===== config.mk =====
export PLATFORM = asap7
export DESIGN_NAME = multdiv_ctrl
export DESIGN_NICKNAME = d
export VERILOG_FILES = /design/src/rtl/multdiv_ctrl.sv
export SDC_FILE = /design/constraint.sdc
export NUM_CORES = 2
export LEC_CHECK = 0
export BUFFER_PORTS_ARGS = -buffer_cell BUFx2_ASAP7_75t_R
export CORE_AREA = 1 1 37 73
export CORNER = WC
export DETAILED_ROUTE_END_ITERATION = 12
export DIE_AREA = 0 0 38 74
export PLACE_DENSITY = 0.54
export SYNTH_ARGS = -nofsm -noshare
export SYNTH_HDL_FRONTEND = slang
export SYNTH_SLANG_ARGS = --single-unit

===== constraint.sdc =====
# times in ps, capacitances in fF
create_clock -name clk -period 2230 [get_ports clk]
set_input_delay 0 -clock clk [delete_from_list [all_inputs] [get_ports clk]]
set_output_delay 0 -clock clk [all_outputs]
set_load 2 [all_outputs]

===== src/rtl/multdiv_ctrl.sv =====
`default_nettype none
// ============================================================================
//  Module   : multdiv_ctrl
//  Purpose  : Sequencer for the MIPS multiply/divide unit and owner of the
//             architectural HI/LO registers. Multiplies complete after a
//             fixed latency; divides use a 32-step restoring divider followed
//             by a sign-fixup cycle. Stalls HI/LO consumers and further
//             multdiv instructions while an operation is in flight.
//  Ports    : clk, resetn (async, active low)
//             start, op[2:0], srca[31:0], srcb[31:0]  - instruction from EX
//             read_req                                - MFHI/MFLO in EX
//             flush                                   - abort / ignore start
//             stall, busy, done                       - status
//             hi[31:0], lo[31:0]                      - architectural HI/LO
//  Revision : 1.0 - initial release
// ============================================================================
module multdiv_ctrl #(
    parameter int MULT_LAT  = 2,
    parameter int DIV_ITERS = 32
) (
    input  logic        clk,
    input  logic        resetn,
    input  logic        start,
    input  logic [2:0]  op,
    input  logic [31:0] srca,
    input  logic [31:0] srcb,
    input  logic        read_req,
    input  logic        flush,
    output logic        stall,
    output logic        busy,
    output logic        done,
    output logic [31:0] hi,
    output logic [31:0] lo
);

    localparam logic [1:0] S_IDLE = 2'd0;
    localparam logic [1:0] S_MUL  = 2'd1;
    localparam logic [1:0] S_DIV  = 2'd2;
    localparam logic [1:0] S_FIX  = 2'd3;

    localparam logic [2:0] c_op_mult  = 3'b000;
    localparam logic [2:0] c_op_multu = 3'b001;
    localparam logic [2:0] c_op_div   = 3'b010;
    localparam logic [2:0] c_op_divu  = 3'b011;
    localparam logic [2:0] c_op_mthi  = 3'b100;
    localparam logic [2:0] c_op_mtlo  = 3'b101;

    localparam logic [4:0] c_mul_cnt_init = 5'(MULT_LAT - 1);
    localparam logic [4:0] c_div_cnt_init = 5'(DIV_ITERS - 1);

    logic [1:0]  r_state;
    logic [1:0]  w_state_nxt;
    logic [4:0]  r_cnt;
    logic [31:0] r_hi;
    logic [31:0] r_lo;
    // r_a holds multiplicand, or dividend bits shifting out / quotient bits
    // shifting in; r_b holds multiplier or divisor magnitude.
    logic [31:0] r_a;
    logic [31:0] r_b;
    logic [31:0] r_rem;
    logic [31:0] r_orig_a;
    logic        r_signed;
    logic        r_sign_a;
    logic        r_sign_b;
    logic        r_div_zero;

    logic        w_accept;
    logic        w_div_signed;
    logic [31:0] w_abs_a;
    logic [31:0] w_abs_b;
    logic [63:0] w_a_ext;
    logic [63:0] w_b_ext;
    logic [63:0] w_prod;
    logic [32:0] w_shift;
    logic        w_ge;
    logic [31:0] w_rem_nxt;
    logic [31:0] w_quot_nxt;
    logic [31:0] w_quot_fix;
    logic [31:0] w_rem_fix;

    assign w_accept = (r_state == S_IDLE) && start && !flush;

    // ---------------- divide operand preparation ----------------
    assign w_div_signed = (op == c_op_div);
    assign w_abs_a = (w_div_signed && srca[31]) ? (~srca + 32'd1) : srca;
    assign w_abs_b = (w_div_signed && srcb[31]) ? (~srcb + 32'd1) : srcb;

    // ---------------- multiplier ----------------
    // Sign-extending both operands to 64 bits makes the truncated 64-bit
    // product correct for both signed and unsigned forms.
    assign w_a_ext = {{32{r_signed & r_a[31]}}, r_a};
    assign w_b_ext = {{32{r_signed & r_b[31]}}, r_b};
    assign w_prod  = w_a_ext * w_b_ext;

    // ---------------- restoring divide step ----------------
    // Remainder stays below the divisor, so the difference always fits in
    // 32 bits when the trial subtraction succeeds.
    assign w_shift    = {r_rem, r_a[31]};
    assign w_ge       = (w_shift >= {1'b0, r_b});
    assign w_rem_nxt  = w_ge ? (w_shift[31:0] - r_b) : w_shift[31:0];
    assign w_quot_nxt = {r_a[30:0], w_ge};

    assign w_quot_fix = (r_sign_a ^ r_sign_b) ? (~r_a + 32'd1) : r_a;
    assign w_rem_fix  = r_sign_a ? (~r_rem + 32'd1) : r_rem;

    // ---------------- FSM state register ----------------
    always_ff @(posedge clk or negedge resetn) begin
        if (!resetn) begin
            r_state <= S_IDLE;
        end else begin
            r_state <= w_state_nxt;
        end
    end

    // ---------------- FSM next state / outputs ----------------
    always_comb begin
        w_state_nxt = r_state;
        done        = 1'b0;
        case (r_state)
            S_IDLE: begin
                if (w_accept) begin
                    if (op == c_op_mult || op == c_op_multu) begin
                        w_state_nxt = S_MUL;
                    end else if (op == c_op_div || op == c_op_divu) begin
                        w_state_nxt = S_DIV;
                    end
                end
            end
            S_MUL: begin
                if (flush) begin
                    w_state_nxt = S_IDLE;
                end else if (r_cnt == 5'd0) begin
                    w_state_nxt = S_IDLE;
                    done        = 1'b1;
                end
            end
            S_DIV: begin
                if (flush) begin
                    w_state_nxt = S_IDLE;
                end else if (r_cnt == 5'd0) begin
                    w_state_nxt = S_FIX;
                end
            end
            S_FIX: begin
                w_state_nxt = S_IDLE;
                done        = !flush;
            end
            default: begin
                w_state_nxt = S_IDLE;
            end
        endcase
        busy  = (r_state != S_IDLE);
        stall = busy && (start || read_req);
    end

    // ---------------- datapath and HI/LO ----------------
    always_ff @(posedge clk or negedge resetn) begin
        if (!resetn) begin
            r_cnt      <= 5'd0;
            r_hi       <= 32'd0;
            r_lo       <= 32'd0;
            r_a        <= 32'd0;
            r_b        <= 32'd0;
            r_rem      <= 32'd0;
            r_orig_a   <= 32'd0;
            r_signed   <= 1'b0;
            r_sign_a   <= 1'b0;
            r_sign_b   <= 1'b0;
            r_div_zero <= 1'b0;
        end else begin
            case (r_state)
                S_IDLE: begin
                    if (w_accept) begin
                        case (op)
                            c_op_mthi: r_hi <= srca;
                            c_op_mtlo: r_lo <= srca;
                            c_op_mult, c_op_multu: begin
                                r_a      <= srca;
                                r_b      <= srcb;
                                r_signed <= (op == c_op_mult);
                                r_cnt    <= c_mul_cnt_init;
                            end
                            c_op_div, c_op_divu: begin
                                r_a        <= w_abs_a;
                                r_b        <= w_abs_b;
                                r_rem      <= 32'd0;
                                r_orig_a   <= srca;
                                r_sign_a   <= w_div_signed & srca[31];
                                r_sign_b   <= w_div_signed & srcb[31];
                                r_div_zero <= (srcb == 32'd0);
                                r_cnt      <= c_div_cnt_init;
                            end
                            default: begin
                            end
                        endcase
                    end
                end
                S_MUL: begin
                    if (!flush) begin
                        r_cnt <= r_cnt - 5'd1;
                        if (r_cnt == 5'd0) begin
                            r_hi <= w_prod[63:32];
                            r_lo <= w_prod[31:0];
                        end
                    end
                end
                S_DIV: begin
                    if (!flush) begin
                        r_rem <= w_rem_nxt;
                        r_a   <= w_quot_nxt;
                        r_cnt <= r_cnt - 5'd1;
                    end
                end
                S_FIX: begin
                    if (!flush) begin
                        // Divide by zero bypasses the sign fixup entirely.
                        if (r_div_zero) begin
                            r_hi <= r_orig_a;
                            r_lo <= 32'hFFFF_FFFF;
                        end else begin
                            r_hi <= w_rem_fix;
                            r_lo <= w_quot_fix;
                        end
                    end
                end
                default: begin
                end
            endcase
        end
    end

    assign hi = r_hi;
    assign lo = r_lo;

endmodule
`default_nettype wire


# Word-level counts from Yosys, hierarchy flattened
# Index checks and enable logic that the tools add are counted.
# word_totals
ff_bits,203
latchBits,0
ram_bits,0
mem_bits_ro,0
inputBits,72
output_inout_bits,67
memories,0
# op_classes
addsub,6
multipliers,1
div_mod_pow,0
n_lt_le_gt_ge,1
eq_ne,21
n_shift,0
n_mux,43
bitwise,9
reduce_logical,30
# op_table
cell,n
32-bit 2-to-1 mux,22
32-bit case mux with 2 select lines,4
32-bit case mux with 3 select lines,2
32-bit by 1-bit adder with 32-bit output (second input constant),4
32-bit inverter,4
33-bit by 33-bit multiplier with 64-bit output,1
33-bit by 32-bit >= comparator with 1-bit output,1
32-bit zero test,1
32-bit subtractor,1
5-bit case mux with 2 select lines,2
4-bit AND reduction,4
2-bit 2-to-1 mux,7
2-bit inequality test (second input constant),6
6-bit AND reduction,2
5-bit 2-to-1 mux,2
3-bit AND reduction,3
2-bit case mux with 4 select lines,1
2-bit nonzero test,4
3-bit by 2-bit == test with 1-bit output (second input constant),2
3-bit == test (second input constant),2
2-bit by 1-bit inequality test with 1-bit output (second input constant),3
3-bit by 1-bit inequality test with 1-bit output (second input constant),2
3-bit inequality test (second input constant),2
2-bit OR reduction,3
15 further kinds,26

# Logic depth before layout (Yosys ltp)
# depth
word_depth,6
ltp_mapped,39

# Least setup slack after synthesis
# OpenSTA, ideal clock, no wires.
# synth_path
kind,register to register
startpoint,reg r_a[2]
endpoint,"reg r_hi[30], in the netlist hi[30]"
setup_time_ps,12.0
t_arrival_ps,1994.5
required_time_ps,2218.0
path_slack_ps,223.4
stages_incl_launch_ff,37
path_buffers,3
period_less_slack_ps,2006.6
path_cell_list,DFFASRHQNx1 > BUFx2 > BUFx2 > BUFx2 > NOR2x1 > FAx1 > XOR2x2 > XNOR2x2 > FAx1 > OR3x1 > AND2x2 > XOR2x2 > FAx1 > INVx1 > FAx1 > XOR2x2 > NAND2x1 > AO221x1 > NAND2x1 > FAx1 > MAJx2 > MAJx2 > OA21x2 > OA222x2 > OA222x2 > OA21x2 > OA21x2 > OA21x2 > OA21x2 > OAI21x1 > AO31x2 > AND5x1 > AO21x1 > AO21x1 > XNOR2x2 > AO222x2 > OA21x2
# synth_via
elab_chain_cells,4
# synth_lines
item,line,rtl
"start, declared",58,logic [31:0] r_a;
"start signal, assigned",178,r_a <= srca;
"start signal, assigned",184,r_a <= w_abs_a;
"start signal, assigned",210,r_a <= w_quot_nxt;
33-bit by 33-bit multiplier with 64-bit output,93,assign w_prod = w_a_ext * w_b_ext;
32-bit 2-to-1 mux,201,if (r_cnt == 5'd0) begin
32-bit 2-to-1 mux,199,if (!flush) begin
32-bit case mux with 3 select lines,171,case (r_state)
"end signal, assigned",175,c_op_mthi: r_hi <= srca;
"end signal, assigned",202,r_hi <= w_prod[63:32];
"end signal, assigned",218,r_hi <= r_orig_a;
"end, declared",54,logic [31:0] r_hi;
# Every way passes these cells. The select of a mux whose other input is x is not followed.
# A chain may end at the register's enable or synchronous reset.

# Final worst setup path
# layout_path
startpoint,reg r_a[3]
endpoint,"reg r_hi[30], in the netlist hi[30]"
# Same word-level chain as after synthesis.

==> out/metrics.csv <==
stage,metric,value,unit
clock_tree,CTS buffer count,14,
drt,Routed Wire Length,25.7,mm
drt,DR top layer,M7,
worst_setup_path,worst flop-to-flop path startpoint,r_a[3]$_DFFE_PN0P_,
timing,Setup TNS,0,ps
synth,Seq cells post-synth,203,
synth,Post-Syn Area,770,µm²
synth,top_reg_cell synth,DFFASRHQNx1,
synth,Yosys cell types,43,
timing,RSZ-0062 raised after global routing,false,
worst_setup_path,classification of the worst setup path,flip-flop to flip-flop,
worst_setup_path,Setup crit end kind,flip-flop,
drt,vias per cell,7.20,
global_routing,vias in the first global route,56300,
timing,post-layout minimum cycle time,2081,ps
drt,M2 wire length,6.38,mm
worst_setup_path,crit path max fanout,13,
synth,top cell type's share of synthesized area,27.3,%
synth,Synth area leader,FAx1,
clock_tree,clock transition time at the flip-flop clock pins of the worst setup and hold paths,25,ps
drt,M4 wire length,1.86,mm
worst_setup_path,WP data required,2323,ps
worst_setup_path,FF-to-FF End,hi[30]$_DFFE_PN0P_,
finish,diode count,0,
synth,xor/xnor share of the synthesized area,11.8,%
die,initial core utilization,29.8,%
clock_tree,CTS Hold Bufs,139,
min_path,WHS Path Cells,6,
clock_tree,Setup Buffers After CTS,0,
drt,Routed Antenna Nets,0,
worst_setup_path,arrival time at the worst endpoint,2174,ps
synth,simple-gate share of the synthesized area,22.0,%
clock_tree,Clock Latency Late Sink,105,ps
synth,"Async S/R FF share, synth",100,%
die,die height,74,µm
global_routing,total gr overflow,0,
die,Die X-Extent,38,µm
timing,maximum clock rate,481,MHz
worst_setup_path,Critical-path top delay cell,DFFASRHQNx1,
drt,Residual DRC,0,
die,# rows,266,
placed_design,DPL Wire Length,21.5,mm
timing,fin. max-slew vios,13,
placed_design,port bufs,138,
worst_setup_path,most frequent cell on the critical path,OA21x2,
clock_tree,CTS tree,built,
worst_setup_path,Worst Reg-to-Reg Cells,33,
timing,Setup-failing EPs final,0,
finish,Area Overhead vs Synth,5.63,%
timing,period utilization,93.3,%
min_path,"Endpoint, Worst Hold",r_b[12]$_DFFE_PN0P_,
worst_setup_path,Worst setup SP type,flip-flop,
worst_setup_path,"slowest stage delay, CP",173,ps
synth,Area contributors post-synth,"FAx1, NOR2x1, INVx1, DFFASRHQNx1, XNOR2x2",
synth,"Seq/Total Area, Yosys",9.99,%
min_path,Hold WC Path Type,input pin to flip-flop,
drt,M3 wire length,15.3,mm
worst_setup_path,R2R setup slack,149,ps
global_routing,GRT Resource Usage Total,11.0,%
synth,Yosys warning count,1,
status,status,"finished, violations left",
finish,fraction of final layout cells with drive strength greater than 1,25.5,%
die,Total Die Area,2810,µm²
timing,Slew HR,-6.57,%
drt,Iter 0 DRT Violations,1364,
synth,synthesized area per cell,0.109,µm²
drt,1st-pass router iterations,5,
placed_design,Final GP Congestion,0.659,
synth,Post-Synthesis Cells,7048,
clock_tree,H-tree depth,1,
clock_tree,Sink Count,203,
global_routing,pin count of the biggest net entering global routing,86,
min_path,hold_sp,srcb[12],
die,core area,2580,µm²
timing,"Hold Vio Cnt, Final",0,
finish,nets,8421,
timing,clk_skew,9.75,ps
synth,main combinational cell family by area after synthesis,adder cells,
die,io pins,139,
clock_tree,maximum clock path buffer count,3,
global_routing,first-pass GRT wire length,36.5,mm
flow_run,max-cap violations,0,
drt,WL per Instance,3.22,µm
timing,Slew @ Worst Pin,341,ps
clock_tree,root buffer cell,BUFx16f,
synth,area share of fa/ha/maj cells after synthesis,29.6,%
status,violated checks,slew limit,
drt,vias,57600,
synth,compound-gate portion of the synthesized area,11.3,%
-- worst max-delay path by stage --
stage                               to                from  cells after the start  slack [ps]
floorplan           hi[30]$_DFFE_PN0P_  r_a[2]$_DFFE_PN0P_                     36         223
global placement    hi[30]$_DFFE_PN0P_  r_b[0]$_DFFE_PN0P_                     36         167
detailed placement  hi[30]$_DFFE_PN0P_  r_a[3]$_DFFE_PN0P_                     33         160
CTS                 hi[30]$_DFFE_PN0P_  r_a[3]$_DFFE_PN0P_                     33         148
global route        hi[30]$_DFFE_PN0P_  r_b[0]$_DFFE_PN0P_                     36          76
finish              hi[30]$_DFFE_PN0P_  r_a[3]$_DFFE_PN0P_                     33         149
-- critical path, delay by kind of cell (launching register included) --
kind            cells  cell delay [ps]
compound gates     14              658
fa+ha+maj           7              585
xor+xnor            5              318
simple gates        6              294
flops               1              173
buf+inv             1               32
-- flip-flops by register name, summed over array words and instances, names as in the netlist --
register and flops:
r_b 32, r_div_zero 1, r_rem 32, r_orig_a 32, r_signed 1, hi 32, r_state 2, r_a 32
r_sign_b 1, r_sign_a 1, r_cnt 5, lo 32
-- layout make-up --
| class | count | area, µm² |
|---|---|---|
| Clock buffer | 20 | 6.94 |
| Clock inverter | 4 | 0.598 |
| Fill cell | 12700 | 1770 |
| Inverter | 2004 | 87.7 |
| Multi-Input combinational cell | 4425 | 575 |
| Sequential cell | 203 | 77.0 |
| Tap cell | 666 | 19.4 |
| Tie cell | 203 | 8.88 |
| Timing Repair Buffer | 467 | 37.8 |
-- cell usage after synthesis (all sizes together) (6+ instances only) --
cell type	count
INV	2004
DFFASRHQN	203
FA	1031
AND3	95
NOR2	1058
NAND2	182
OR3	153
OR4	13
AOI21	46
AO222	28
BUF	415
OAI21	59
OA211	66
OAI22	32
AO21	268
OR2	212
OA21	180
AND2	164
AND4	14
AO32	8
MAJ	134
OR5	11
AOI22	11
NOR3	6
AO22	8
AOI211	10
XNOR2	367
AOI221	7
AND5	6
XOR2	200
AO221	35
-- layout by cell type (no fill, tap or decap), types with 32 or more instances in the layout --
cell	n
OAI21x1	59
BUFx3	33
OAI22x1	32
AND2x2	164
XNOR2x2	366
MAJx2	134
OA211x2	66
AO221x1	33
AND3x1	95
NAND2x1	182
AOI21x1	46
AO21x1	266
OA21x2	180
BUFx2	380
OR2x2	212
NOR2x1	1058
XOR2x2	200
DFFASRHQNx1	203
TIEHIx1	203
OR3x1	153
INVx1	2001
FAx1	1031
-- cell families after synthesis --
family,Yosys count
AOI/OAI and AO/OA,777
xor gates and xnor gates,567
adders and majority gates,1165
buffers and inverters,2419
DFF,203
other,1
and+or+nand+nor,1916
-- stage by stage --
step / utilization, % / instance area [µm²] / worst slack (ps) / instances / hold slack (ps)
final: 31.5 / 813 / 149 / 7992 / 8.52
after global routing: 31.5 / 813 / 75.7 / 7992 / 3.98
after CTS: 31.5 / 813 / 148 / 7991 / 1.73
after detailed placement: 30.8 / 796 / 160 / 7828 / 39.9
after global placement: 30.8 / 795 / 167 / 7826 / 41.3
after floorplan: - / 779 / 223 / 7250 / -28.2
-- routing by layer --
metal / GRT usage [%] / up-vias
M1: - / 18600
M2: 17.9 / 34800
M3: 27.5 / 3510
M4: 1.32 / 626
M5: 5.45 / 18
M6: 0.0244 / 15
M7: 0.210 / -
Power is left out: the tool's default activity adds up to more than one toggle a clock period on the data nets, which glitch-free logic cannot reach.
